[src/rtl/pc_seq_pkg.sv]
// Shared types and constants for the pc_seq program-counter sequencer.
package pc_seq_pkg;

  typedef enum logic [2:0] {
    SEL_INC,
    SEL_BR,
    SEL_JR,
    SEL_RET,
    SEL_CALL,
    SEL_JMP,
    SEL_IRQ,
    SEL_IRET
  } sel_e;

  localparam int unsigned PC_RST = 0;

endpackage

[src/rtl/pc_ras.sv]
// Circular return-address stack: a push when full overwrites the oldest entry,
// and a pop when empty leaves the state unchanged; both cases raise a one-cycle event.
module pc_ras #(
  parameter int unsigned W     = 16,
  parameter int unsigned DEPTH = 4
) (
  input  logic                         CLK,
  input  logic                         CLR,
  input  logic                         i_push,
  input  logic                         i_pop,
  input  logic [W-1:0]                 i_din,
  output logic [W-1:0]                 o_top,
  output logic [$clog2(DEPTH+1)-1:0]   o_cnt,
  output logic                         o_empty,
  output logic                         o_ovf,
  output logic                         o_unf
);

  localparam int unsigned PW = $clog2(DEPTH);
  localparam int unsigned CW = $clog2(DEPTH + 1);

  logic [W-1:0]  r_mem [DEPTH];
  logic [PW-1:0] r_ptr;
  logic [CW-1:0] r_cnt;
  logic          w_full;

  assign w_full  = (r_cnt == CW'(DEPTH));
  assign o_empty = (r_cnt == '0);
  assign o_top   = r_mem[r_ptr - PW'(1)];
  assign o_cnt   = r_cnt;
  assign o_ovf   = i_push & w_full;
  assign o_unf   = i_pop & o_empty;

  // Entry contents carry no reset; only pointer and count are meaningful after CLR.
  always_ff @(posedge CLK) begin
    if (i_push) r_mem[r_ptr] <= i_din;
  end

  always_ff @(posedge CLK or posedge CLR) begin
    if (CLR) begin
      r_ptr <= '0;
      r_cnt <= '0;
    end else if (i_push) begin
      r_ptr <= r_ptr + PW'(1);
      if (!w_full) r_cnt <= r_cnt + CW'(1);
    end else if (i_pop && !o_empty) begin
      r_ptr <= r_ptr - PW'(1);
      r_cnt <= r_cnt - CW'(1);
    end
  end

endmodule

[src/rtl/pc_seq.sv]
// Program-counter sequencer: priority next-PC mux, PC register, RAS and sticky flags.
// Optional interrupt entry/return is enabled by defining PC_SEQ_IRQ_EN.
module pc_seq
  import pc_seq_pkg::*;
#(
  parameter int unsigned PC_W      = 16,
  parameter int unsigned JMP_W     = 11,
  parameter int unsigned RAS_DEPTH = 4
`ifdef PC_SEQ_IRQ_EN
  ,
  parameter logic [PC_W-1:0] IRQ_VEC = 16'h0008
`endif
) (
  input  logic                             CLK,
  input  logic                             CLR,
  input  logic                             pc_en,
  input  logic                             jmp_flag,
  input  logic [JMP_W-1:0]                 jmp_label,
  input  logic                             call_flag,
  input  logic [PC_W-1:0]                  call_tgt,
  input  logic                             ret_flag,
  input  logic                             jr_flag,
  input  logic [PC_W-1:0]                  jr_tgt,
  input  logic                             br_flag,
  input  logic [PC_W-1:0]                  br_off,
  input  logic                             flag_clr,
`ifdef PC_SEQ_IRQ_EN
  input  logic                             irq_req,
  input  logic                             iret_flag,
  output logic                             irq_ack,
  output logic                             in_isr,
`endif
  output logic [PC_W-1:0]                  pc_o,
  output logic [$clog2(RAS_DEPTH+1)-1:0]   ras_cnt,
  output logic                             ras_ovf,
  output logic                             ras_unf
);

  logic [PC_W-1:0] r_pc;
  logic [PC_W-1:0] w_inc, w_top, w_next_base, w_next;
  sel_e            w_sel_base, w_sel;
  logic            w_empty, w_push, w_pop, w_ovf_evt, w_unf_evt;
  logic            r_ovf, r_unf;

  assign w_inc = r_pc + PC_W'(1);

  always_comb begin
    w_sel_base = SEL_INC;
    if      (jmp_flag)  w_sel_base = SEL_JMP;
    else if (call_flag) w_sel_base = SEL_CALL;
    else if (ret_flag)  w_sel_base = SEL_RET;
    else if (jr_flag)   w_sel_base = SEL_JR;
    else if (br_flag)   w_sel_base = SEL_BR;
  end

  always_comb begin
    w_next_base = w_inc;
    case (w_sel_base)
      SEL_JMP:  w_next_base = {r_pc[PC_W-1:JMP_W], jmp_label};
      SEL_CALL: w_next_base = call_tgt;
      SEL_RET:  w_next_base = w_empty ? w_inc : w_top;
      SEL_JR:   w_next_base = jr_tgt;
      SEL_BR:   w_next_base = r_pc + br_off + PC_W'(1);
      default:  w_next_base = w_inc;
    endcase
  end

`ifdef PC_SEQ_IRQ_EN
  logic [PC_W-1:0] r_epc;
  logic            r_in_isr, r_irq_ack;

  always_comb begin
    w_sel = w_sel_base;
    if      (irq_req && !r_in_isr)  w_sel = SEL_IRQ;
    else if (iret_flag && r_in_isr) w_sel = SEL_IRET;
  end

  always_comb begin
    w_next = w_next_base;
    if      (w_sel == SEL_IRQ)  w_next = IRQ_VEC;
    else if (w_sel == SEL_IRET) w_next = r_epc;
  end

  // epc captures the address that would have been fetched had the interrupt not fired.
  always_ff @(posedge CLK or posedge CLR) begin
    if (CLR) begin
      r_epc     <= '0;
      r_in_isr  <= 1'b0;
      r_irq_ack <= 1'b0;
    end else begin
      r_irq_ack <= pc_en && (w_sel == SEL_IRQ);
      if (pc_en && w_sel == SEL_IRQ) begin
        r_epc    <= w_next_base;
        r_in_isr <= 1'b1;
      end else if (pc_en && w_sel == SEL_IRET) begin
        r_in_isr <= 1'b0;
      end
    end
  end

  assign irq_ack = r_irq_ack;
  assign in_isr  = r_in_isr;
`else
  assign w_sel  = w_sel_base;
  assign w_next = w_next_base;
`endif

  assign w_push = pc_en && (w_sel == SEL_CALL);
  assign w_pop  = pc_en && (w_sel == SEL_RET);

  pc_ras #(
    .W     (PC_W),
    .DEPTH (RAS_DEPTH)
  ) u_ras (
    .CLK     (CLK),
    .CLR     (CLR),
    .i_push  (w_push),
    .i_pop   (w_pop),
    .i_din   (w_inc),
    .o_top   (w_top),
    .o_cnt   (ras_cnt),
    .o_empty (w_empty),
    .o_ovf   (w_ovf_evt),
    .o_unf   (w_unf_evt)
  );

  always_ff @(posedge CLK or posedge CLR) begin
    if (CLR) begin
      r_pc <= PC_W'(PC_RST);
    end else if (pc_en) begin
      r_pc <= w_next;
    end
  end

  // A new event outranks flag_clr in the same cycle.
  always_ff @(posedge CLK or posedge CLR) begin
    if (CLR) begin
      r_ovf <= 1'b0;
      r_unf <= 1'b0;
    end else begin
      r_ovf <= w_ovf_evt | (r_ovf & ~flag_clr);
      r_unf <= w_unf_evt | (r_unf & ~flag_clr);
    end
  end

  assign pc_o    = r_pc;
  assign ras_ovf = r_ovf;
  assign ras_unf = r_unf;

endmodule
[config.mk]
export PLATFORM = ihp-sg13g2
export DESIGN_NAME = pc_seq
export DESIGN_NICKNAME = d
export VERILOG_FILES = /design/src/rtl/pc_seq_pkg.sv /design/src/rtl/pc_ras.sv /design/src/rtl/pc_seq.sv
export SDC_FILE = /design/constraint.sdc
export NUM_CORES = 1
export LEC_CHECK = 0
export ABC_CLOCK_PERIOD_IN_PS = 2400
export BUFFER_PORTS_ARGS = -buffer_cell sg13g2_buf_2
export CELL_PAD_IN_SITES_DETAIL_PLACEMENT = 0
export CELL_PAD_IN_SITES_GLOBAL_PLACEMENT = 1
export CORE_MARGIN = 25
export CORE_UTILIZATION = 46
export CTS_CLUSTER_SIZE = 4
export DETAILED_ROUTE_END_ITERATION = 8
export HOLD_SLACK_MARGIN = 0.1
export MAX_ROUTING_LAYER = Metal4
export PLACE_DENSITY_LB_ADDON = 0.1
export SLEW_MARGIN = 40
export SYNTH_ARGS = -nofsm -noshare
export SYNTH_HDL_FRONTEND = slang
export SYNTH_SLANG_ARGS = --single-unit
[constraint.sdc]
create_clock -name CLK -period 2.4 [get_ports CLK]
set_input_delay 0.48 -clock CLK [delete_from_list [all_inputs] [get_ports CLK]]
set_output_delay 0.48 -clock CLK [all_outputs]
set_load 0.01 [all_outputs]
==> results of run 1 <==
==> metrics by stage <==
step	worst slack, ns	cell area, µm²
global placement	0.269	11000
global route	0.0694	11800
CTS	0.249	11800
floorplan	0.445	10200
detailed placement	0.198	11000
finish	0.253	11800
==> area by class of cell <==
cell class / instances / share of cell area [%]
timing repair buffer: 143 / 10.2
multi-input combinational: 459 / 41.4
sequential: 87 / 36.2
clock buffer: 17 / 6.36
tie: 64 / 3.94
clock inverter: 9 / 0.416
inverter: 32 / 1.48
==> cells by family after synthesis <==
logic type      Yosys count  share of synthesized area [%]
mux                      20                           7.01
xor+xnor                 35                           5.22
flops                    87                           43.8
buf+inv                  84                           6.15
other cells               1                         0.0745
simple gates            232                           19.9
compound gates          172                           17.9
==> placed cells by master (no fill, tap or decap), drive strengths merged <==
cell and instances:
nand2b 10, xnor2 24, mux2 4, dfrbpq 87, or3 1, a21oi 74, o21ai 48, nand3b 3
nor4 6, xor2 11, and2 17, a21o 8, nor2 66, nand2 71, and3 5, inv 41
buf 160, nor3 8, tiehi 64, a221oi 22, a22oi 20, nor2b 5, nand4 7, or2 8
or4 1, nand3 24, mux4 16
==> final timing paths <==
path / to / slack, ns / startpoint
worst max-delay path: pc_o[15]$_DFFE_PP0P_ / 0.25 / pc_o[3]$_DFFE_PP0P_
worst min-delay path: u_ras.r_mem[3][11]$_DFFE_PP_ / 0.28 / u_ras.r_mem[3][11]$_DFFE_PP_
worst max register to register: pc_o[15]$_DFFE_PP0P_ / 0.25 / pc_o[3]$_DFFE_PP0P_
worst min register to register: u_ras.r_mem[3][11]$_DFFE_PP_ / 0.28 / u_ras.r_mem[3][11]$_DFFE_PP_
max in group asynchronous: pc_o[4]$_DFFE_PP0P_ / 1.34 / CLR
min in group asynchronous: pc_o[15]$_DFFE_PP0P_ / 0.61 / CLR
==> cell usage after synthesis, drive strengths merged, types with 7 or more instances <==
cell type  count
dfrbpq        87
a221oi        22
a22oi         20
nor3           8
inv           32
or2            8
nand3         24
nor2          66
and2          17
mux4          16
o21ai         48
nand2b        10
xnor2         24
buf           52
nand4          7
a21o           8
nand2         71
a21oi         74
xor2          11
==> metal layers <==
layer / track usage, % / vias up / part of all wire [%]
Metal3: 12.4 / 84 / 45
Metal2: 18.6 / 2253 / 52
Metal5: - / - / 0
Metal4: 0.0798 / 0 / 2.9
Metal1: - / 2576 / -
==> where the power goes <==
part	switching, mW	internal (mW)
combinational	0.810	0.760
sequential	0.260	2.79
clock	0.466	1.01
==> state kept, by name, summed over array words and instances, names as in the netlist <==
register and count:
pc_o 16, ras_ovf 1, ras_unf 1, u_ras.o_cnt 3, u_ras.r_mem 64, u_ras.r_ptr 2
==> worst max-delay path: cells and delay by family (launching register included) <==
family	cells	cell delay, ns
buf+inv	1	0.07
compound gates	2	0.45
xor+xnor	1	0.26
flops	1	0.23
simple gates	6	1.05
==> results.json, run 1 <==
{
  "status": "complete, but fails checks",
  "violations": "fanout limit",
  "antenna_found_initial": 0,
  "cellPowerDensity_nw_per_um2": 518,
  "die_area_um2": 38200,
  "wl_per_cell_um": 26.6,
  "metal3WireLength_mm": 9.76,
  "metal4WireLength_um": 620,
  "path_class": "register to register",
  "synth_seq_cells": 87,
  "setup_viol": 0,
  "cts_buffers": 17,
  "insertion_delay_ns": 0.30,
  "relSlewSlack_pct": 83.7,
  "rr_worst_depth": 10,
  "final_nets": 872,
  "drv_slew": 0,
  "drt-initial-drc-count": 292,
  "p_leak_nw": 631,
  "die_x_um": 196,
  "total_power_mw": 6.10,
  "cp.required_ns": 2.58,
  "hold_path.class": "register to register",
  "vias_per_cell": 6.06,
  "rsz0062_at_grt": "no",
  "min_period_over_period_pct": 89.5,
  "die_h_um": 196,
  "cts_resized": 0,
  "dp_hpwl_mm": 17.7,
  "hold_ws_ns": 0.282,
  "worst_pin_slew_ns": 0.409,
  "taps": 0,
  "maxCapViolCount": 0,
  "holdPathStages": 2,
  "critPathMaxFanout": 6,
  "finClkSkew_ns": 0.0184,
  "fill_cells": 1162,
  "htreeDepth": 4,
  "coreArea_um2": 20800,
  "ys_warn_count": 1,
  "multi_input_area_um2": 4870,
  "n_antenna_cell": 0,
  "worst_setup_path_start_kind": "register",
  "post-synth-top-area-cell": "dfrbpq_1",
  "syn_inst": 631,
  "synth_ff_type": "dfrbpq_1",
  "grt_use_total_pct": 10.5,
  "areaGrowthSynthToFinish_pct": 20.9,
  "start_util_pct": 46.8,
  "num_vias": 4913,
  "root_buffer": "buf_8",
  "ioPinCount": 89,
  "critical_path_arrival_ns": 2.32,
  "instances_no_fill": 811,
  "ant_nets": 0,
  "synthDominantCellAreaShare_pct": 43.8,
  "netlist-cell-type-count": 32,
  "num_rows": 38,
  "grt_pass1_vias": 5040,
  "globalRouteOverflowTotal": 0,
  "cts_buffer_depth": 2,
  "synthTopCellsByArea": "dfrbpq_1 (44%), a21oi_1 (6.9%), mux4_1 (6.3%)",
  "fin_tns_setup_ns": 0,
  "crit_path_end_kind": "register",
  "gp_congestion": 0.667,
  "drive_above_1_share_pct": 13.8,
  "drt-metal2-wl_mm": 11.2,
  "syn_avg_cell_area_um2": 15.4,
  "path_clk_slew_ns": 0.03,
  "grt_pass1_wl_mm": 33.9,
  "ctsHoldBuffers": 0,
  "clock_sinks": 87,
  "cts_setup_buffers": 0,
  "peakVddDrop_v": 0.0112,
  "slowest_stage": "a221oi_1",
  "synth_area_um2": 9740,
  "fmaxAchievable_mhz": 466,
  "drt_drc_violations_left": 0,
  "firstDrtPassIters": 4,
  "fanout_violations": 1,
  "io_buffers": 88,
  "ff_latch_area_um2": 4260,
  "grt_max_degree": 17,
  "dp.cells": 785,
  "cts_tree": "done",
  "cpPeakStageDelay_ns": 0.29,
  "finalHoldViolations": 0,
  "fin_crit_ns": 2.15,
  "ys_seq_area_share_pct": 43.8,
  "final_core_util_pct": 56.6,
  "path_cells": "nand4_1, nor4_2, and2_1, nand4_1, xor2_1, inv_1, a221oi_1, nand3b_1, a221oi_1, nor3_1",
  "drt_wl_total_mm": 21.6
}
(Power assumes the default switching activity.)
==> run 2: changes to the inputs <==
Settings changed: GPL_TIMING_DRIVEN from default to 0.
==> run 2 against run 1 <==
Compared with the run above: utilization increased by 1.1 points; largest power group unchanged; wire length is 12% higher; non-clock buffer count increased by 26; global-route usage grew 0.94 points; the flow still finishes with violations (fanout limit); register-to-register slack got worse by 0.09 ns.
==> results.json, run 2 (same netlist as run 1, synthesis figures left out) <==
{
  "status": "complete, but fails checks",
  "violations": "fanout limit",
  "cellPowerDensity_nw_per_um2": 516,
  "path_clk_slew_ns": 0.03,
  "maxCapViolCount": 0,
  "coreArea_um2": 20800,
  "dp_hpwl_mm": 19.5,
  "critical_path.top_delay_family": "buffers and inverters",
  "peakVddDrop_v": 0.00451,
  "multi_input_area_um2": 4870,
  "slowest_stage": "buf_1",
  "n_antenna_cell": 0,
  "worst_setup_path_start_kind": "register",
  "critPathMaxFanout": 8,
  "metal2_usage_pct": 20.7,
  "path_cells": "buf_1, buf_1, buf_1, buf_1, buf_1, nand3_1, buf_1, buf_1, buf_1, o21ai_1",
  "taps": 0,
  "min_period_over_period_pct": 93.3,
  "grt_max_degree": 17,
  "instances_no_fill": 837,
  "power_switching_mw": 1.59,
  "htreeDepth": 4,
  "grt_pass1_wl_mm": 35.9,
  "power_frac_comb_pct": 27.2,
  "worst-path-buf-inv": 8,
  "die_area_um2": 38200,
  "fill_cells": 1160,
  "cts_resized": 0,
  "root_buffer": "buf_8",
  "crit_path_end_kind": "register",
  "die_h_um": 196,
  "vias_per_cell": 6.12,
  "wl_per_cell_um": 28.9,
  "top_usage_layer": "Metal2",
  "cts_tree": "done",
  "insertion_delay_ns": 0.29,
  "path_class": "register to register",
  "globalRouteOverflowTotal": 0,
  "cp.required_ns": 2.55,
  "drive_above_1_share_pct": 13.5,
  "cts_buffer_depth": 2,
  "clock_sinks": 87,
  "ioPinCount": 89,
  "areaGrowthSynthToFinish_pct": 23.2,
  "antenna_found_initial": 0,
  "layout_commonest_cell": "buf_2",
  "num_rows": 38,
  "cts_buffers": 17,
  "finalHoldViolations": 0,
  "hold_path.class": "register to register",
  "gp_congestion": 0.657,
  "largest_reg_flops": 64,
  "firstDrtPassIters": 5,
  "drt_wl_total_mm": 24.2,
  "setup_viol": 0,
  "drv_slew": 0,
  "p_leak_nw": 616,
  "fin_crit_ns": 2.24,
  "pwr-share-seq_pct": 48.9,
  "drt-initial-drc-count": 316,
  "start_util_pct": 46.8,
  "ctsHoldBuffers": 0,
  "ff_latch_area_um2": 4260,
  "mostFrequentLayoutCells": "buf_2 (89), dfrbpq_1 (87), buf_1 (76)",
  "grt_use_metal3_pct": 12.8,
  "final_core_util_pct": 57.6,
  "num_vias": 5124,
  "final_nets": 898,
  "p_int_mw": 4.60,
  "fin_tns_setup_ns": 0,
  "metal4_usage_pct": 0.468,
  "die_x_um": 196,
  "worst_pin_slew_ns": 0.776,
  "clockPowerShare_pct": 24.0,
  "rsz0062_at_grt": "no",
  "dp.cells": 810,
  "ant_nets": 0,
  "finClkSkew_ns": 0.00477,
  "critical_path_arrival_ns": 2.39,
  "drt_drc_violations_left": 0,
  "largest-register": "u_ras.r_mem",
  "io_buffers": 84,
  "fmaxAchievable_mhz": 447,
  "cpPeakStageDelay_ns": 0.30,
  "cpMostUsedCell": "buf_1",
  "grt_use_total_pct": 11.4,
  "fanout_violations": 1,
  "grt_pass1_vias": 5154,
  "relSlewSlack_pct": 69.0,
  "swShare_pct": 25.7
}
[run 2: final cells by class]
| cell class | instances | share of cell area [%] |
|---|---|---|
| multi-input combinational | 459 | 40.6 |
| tie | 64 | 3.87 |
| clock inverter | 9 | 0.408 |
| buffer | 52 | 3.54 |
| clock buffer | 17 | 6.25 |
| inverter | 32 | 1.45 |
| sequential | 87 | 35.5 |
| timing repair buffer | 117 | 8.35 |
[run 2: power groups by stage]
stage / logic, mW / registers [mW] / clock network [mW]
6_report: 1.68 / 3.03 / 1.48
2_1_floorplan: 1.19 / 2.98 / 0
3_5_place_dp: 1.66 / 3.04 / 0
4_1_cts: 1.68 / 3.02 / 1.50
3_3_place_gp: 1.59 / 3.02 / 0
5_1_grt: 1.86 / 3.07 / 1.56
[run 2: final timing paths]
path	start	cells after the start	slack, ns	endpoint
worst max register to register	u_ras.r_ptr[0]$_DFFE_PP0P_	10	0.16	u_ras.r_mem[3][12]$_DFFE_PP_
worst max-delay path	u_ras.r_ptr[0]$_DFFE_PP0P_	10	0.16	u_ras.r_mem[3][12]$_DFFE_PP_
worst min-delay path	u_ras.r_mem[3][13]$_DFFE_PP_	2	0.29	u_ras.r_mem[3][13]$_DFFE_PP_
max in group asynchronous	CLR	5	1.32	u_ras.o_cnt[2]$_DFFE_PP0P_
min in group asynchronous	CLR	3	0.55	pc_o[8]$_DFFE_PP0P_
worst min register to register	u_ras.r_mem[3][13]$_DFFE_PP_	2	0.29	u_ras.r_mem[3][13]$_DFFE_PP_
[run 2: worst min-delay path, cell delays in order (launching register included)]
cell	delay, ns
dfrbpq_1	0.17
nand2_1	0.04
o21ai_1	0.04
[run 2: metrics by stage]
step / hold slack, ns / total power, mW / worst slack [ns] / cell area [µm²]
finish: 0.287 / 6.19 / 0.162 / 12000
global route: 0.304 / 6.49 / 0.00944 / 12000
CTS: 0.287 / 6.21 / 0.188 / 12000
detailed placement: 0.279 / 4.70 / 0.0169 / 11200
global placement: 0.273 / 4.61 / 0.169 / 11000
floorplan: 0.262 / 4.17 / 0.445 / 10200
[run 2: repair_timing]
item / 4_1_cts / 5_1_grt
hold endpoints to repair: 0 / 0
setup endpoints to repair: 0 / 1
setup buffers: 0 / 1
[run 2: layer usage]
layer	up-vias	wire length, µm
Metal1	2636	-
Metal2	2365	12800
Metal3	123	10400
Metal4	0	992
Metal5	-	0
==> run 3: changes to the inputs <==
Settings changed: CELL_PAD_IN_SITES_DETAIL_PLACEMENT 0 to default, CELL_PAD_IN_SITES_GLOBAL_PLACEMENT 1 to default, CORE_UTILIZATION 46 to 58, PLACE_DENSITY from default to 0.82, PLACE_DENSITY_LB_ADDON 0.1 to default.
==> run 3 against run 2 <==
Compared with the run above: the flow still finishes with violations (fanout limit); largest cell class unchanged; via count up 5.7%; sequential share of layout area up 1.1 points; critical endpoint is now u_ras.r_mem[3][5]$_DFFE_PP_; critical path depth unchanged; die area down 16%; clock power down 39%; wire length down 0.94%; global-route usage up 2.5 points; critical path type unchanged; worst hold slack better by 0.0032 ns; power down 8.7%.
==> results.json, run 3 (same netlist as run 1, synthesis figures left out) <==
{
  "status": "complete, but fails checks",
  "violations": "fanout limit",
  "fmaxAchievable_mhz": 455,
  "fin_tns_setup_ns": 0,
  "rr_worst_depth": 10,
  "largest-register": "u_ras.r_mem",
  "drt-initial-drc-count": 357,
  "path_class": "register to register",
  "hold_ws_ns": 0.290,
  "num_rows": 33,
  "num_vias": 5416,
  "drt_drc_violations_left": 0,
  "ioPinCount": 89,
  "root_buffer": "buf_4",
  "min_to": "u_ras.r_mem[3][15]$_DFFE_PP_",
  "critPathMaxFanout": 8,
  "hold_start": "u_ras.r_mem[3][15]$_DFFE_PP_",
  "worst_setup_path_start_kind": "register",
  "firstDrtPassIters": 5,
  "metal4WireLength_mm": 1.46,
  "n_antenna_cell": 0,
  "largest_reg_flops": 64,
  "drive_above_1_share_pct": 13.5,
  "final_core_util_pct": 72.3,
  "die_h_um": 180,
  "setup_viol": 0,
  "die_x_um": 180,
  "grt_pass1_vias": 5328,
  "rsz0062_at_grt": "no",
  "fin_crit_ns": 2.20,
  "antenna_found_initial": 0,
  "gp_congestion": 0.633,
  "dp_hpwl_mm": 19.2,
  "p_leak_nw": 348,
  "hold_path.class": "register to register",
  "grt_use_total_pct": 14.0,
  "mostFrequentLayoutCells": "buf_2 (89), dfrbpq_1 (87), buf_1 (76)",
  "worstReg2RegEnd": "u_ras.r_mem[3][5]$_DFFE_PP_",
  "cp.required_ns": 2.60,
  "fill_cells": 747,
  "cellPowerDensity_nw_per_um2": 486,
  "wl_per_cell_um": 28.6,
  "finClkSkew_ns": 0.00546,
  "relSlewSlack_pct": 69.3,
  "peakVddDrop_v": 0.00689,
  "cts_tree": "done",
  "drv_slew": 0,
  "cts_buffer_depth": 2,
  "layout_commonest_cell": "buf_2",
  "clock_sinks": 87,
  "io_buffers": 84,
  "maxCapViolCount": 0,
  "holdPathStages": 2,
  "taps": 0,
  "grt_max_degree": 17,
  "drt-metal2-wl_mm": 12.6,
  "globalRouteOverflowTotal": 0,
  "finalHoldViolations": 0,
  "coreArea_um2": 16100,
  "start_util_pct": 60.5,
  "die_area_um2": 32300,
  "htreeDepth": 4,
  "worst_pin_slew_ns": 0.770,
  "path_clk_slew_ns": 0.04,
  "drt_wl_total_mm": 24.0,
  "r2r-start": "u_ras.r_ptr[0]$_DFFE_PP0P_",
  "fanout_violations": 1,
  "metal3WireLength_mm": 9.87,
  "vias_per_cell": 6.47,
  "insertion_delay_ns": 0.34,
  "r2r_setup_slack_ns": 0.20,
  "critical_path_arrival_ns": 2.39,
  "grt_pass1_wl_mm": 36.4,
  "areaGrowthSynthToFinish_pct": 19.5,
  "ant_nets": 0,
  "final_nets": 898,
  "cts_buffers": 17,
  "crit_path_end_kind": "register",
  "min_period_over_period_pct": 91.5
}
==> run 3: cell types whose count changed in the layout (fill, tap and decap cells not counted) <==
cell / previous run / this run
buf_16: 16 / 0
buf_8: 2 / 17
buf_4: 3 / 4
==> run 3: where the power goes <==
part           switching, mW  internal (mW)
clock                  0.391          0.515
combinational          0.913          0.798
sequential             0.246           2.79
==> run 3: per-layer routing <==
metal   part of all wire [%]  global-route usage [%]
Metal4                   6.1                   0.440
Metal2                    53                    26.7
Metal3                    41                    14.6
Metal5                     0                       -
==> run 3: worst max-delay path, stage by stage, from the launching register on <==
cell      delay (ns)
dfrbpq_1        0.17
buf_1           0.21
buf_1           0.19
buf_1           0.30
buf_1           0.18
buf_1           0.24
nand3_1         0.14
buf_1           0.14
buf_1           0.12
buf_1           0.20
o21ai_1         0.16
==> run 3: stage by stage <==
step / cell area (µm²) / std cells / setup WS [ns] / power, mW
6_report: 11600 / 837 / 0.204 / 5.65
2_1_floorplan: 10200 / 694 / 0.445 / 4.17
4_1_cts: 11600 / 836 / 0.132 / 5.62
5_1_grt: 11600 / 837 / 0.0790 / 5.91
3_3_place_gp: 11000 / 778 / 0.217 / 4.57
3_5_place_dp: 11200 / 810 / 0.0114 / 4.71
==> run 3: worst max-delay path by stage <==
stage                                        to                        from  depth (start not counted)  slack, ns
detailed placement          pc_o[7]$_DFFE_PP0P_                   call_flag                         11       0.01
global route        u_ras.r_mem[3][5]$_DFFE_PP_  u_ras.r_ptr[0]$_DFFE_PP0P_                         10       0.08
CTS                        pc_o[15]$_DFFE_PP0P_         pc_o[2]$_DFFE_PP0P_                         13       0.13
global placement           pc_o[14]$_DFFE_PP0P_                   br_off[4]                         13       0.22
floorplan                  pc_o[14]$_DFFE_PP0P_                   br_off[4]                         12       0.44
finish              u_ras.r_mem[3][5]$_DFFE_PP_  u_ras.r_ptr[0]$_DFFE_PP0P_                         10       0.20
==> run 3: final cells by class <==
type,instances,area (µm²),share of cell area [%]
tie cells,64,464,3.99
clock inverters,9,49.0,0.421
plain buffers,52,425,3.65
inverters,32,174,1.50
repair buffers,117,1000,8.60
multi-input cells,459,4870,41.9
clock buffers,17,392,3.37
flip-flops and latches,87,4260,36.6
==> run 3: timing repair <==
item                                    in CTS  in global routing
endpoints found under the setup margin       0                  1
setup buffers                                0                  1
hold buffers                                 0                  0
resized for setup                            0                  0
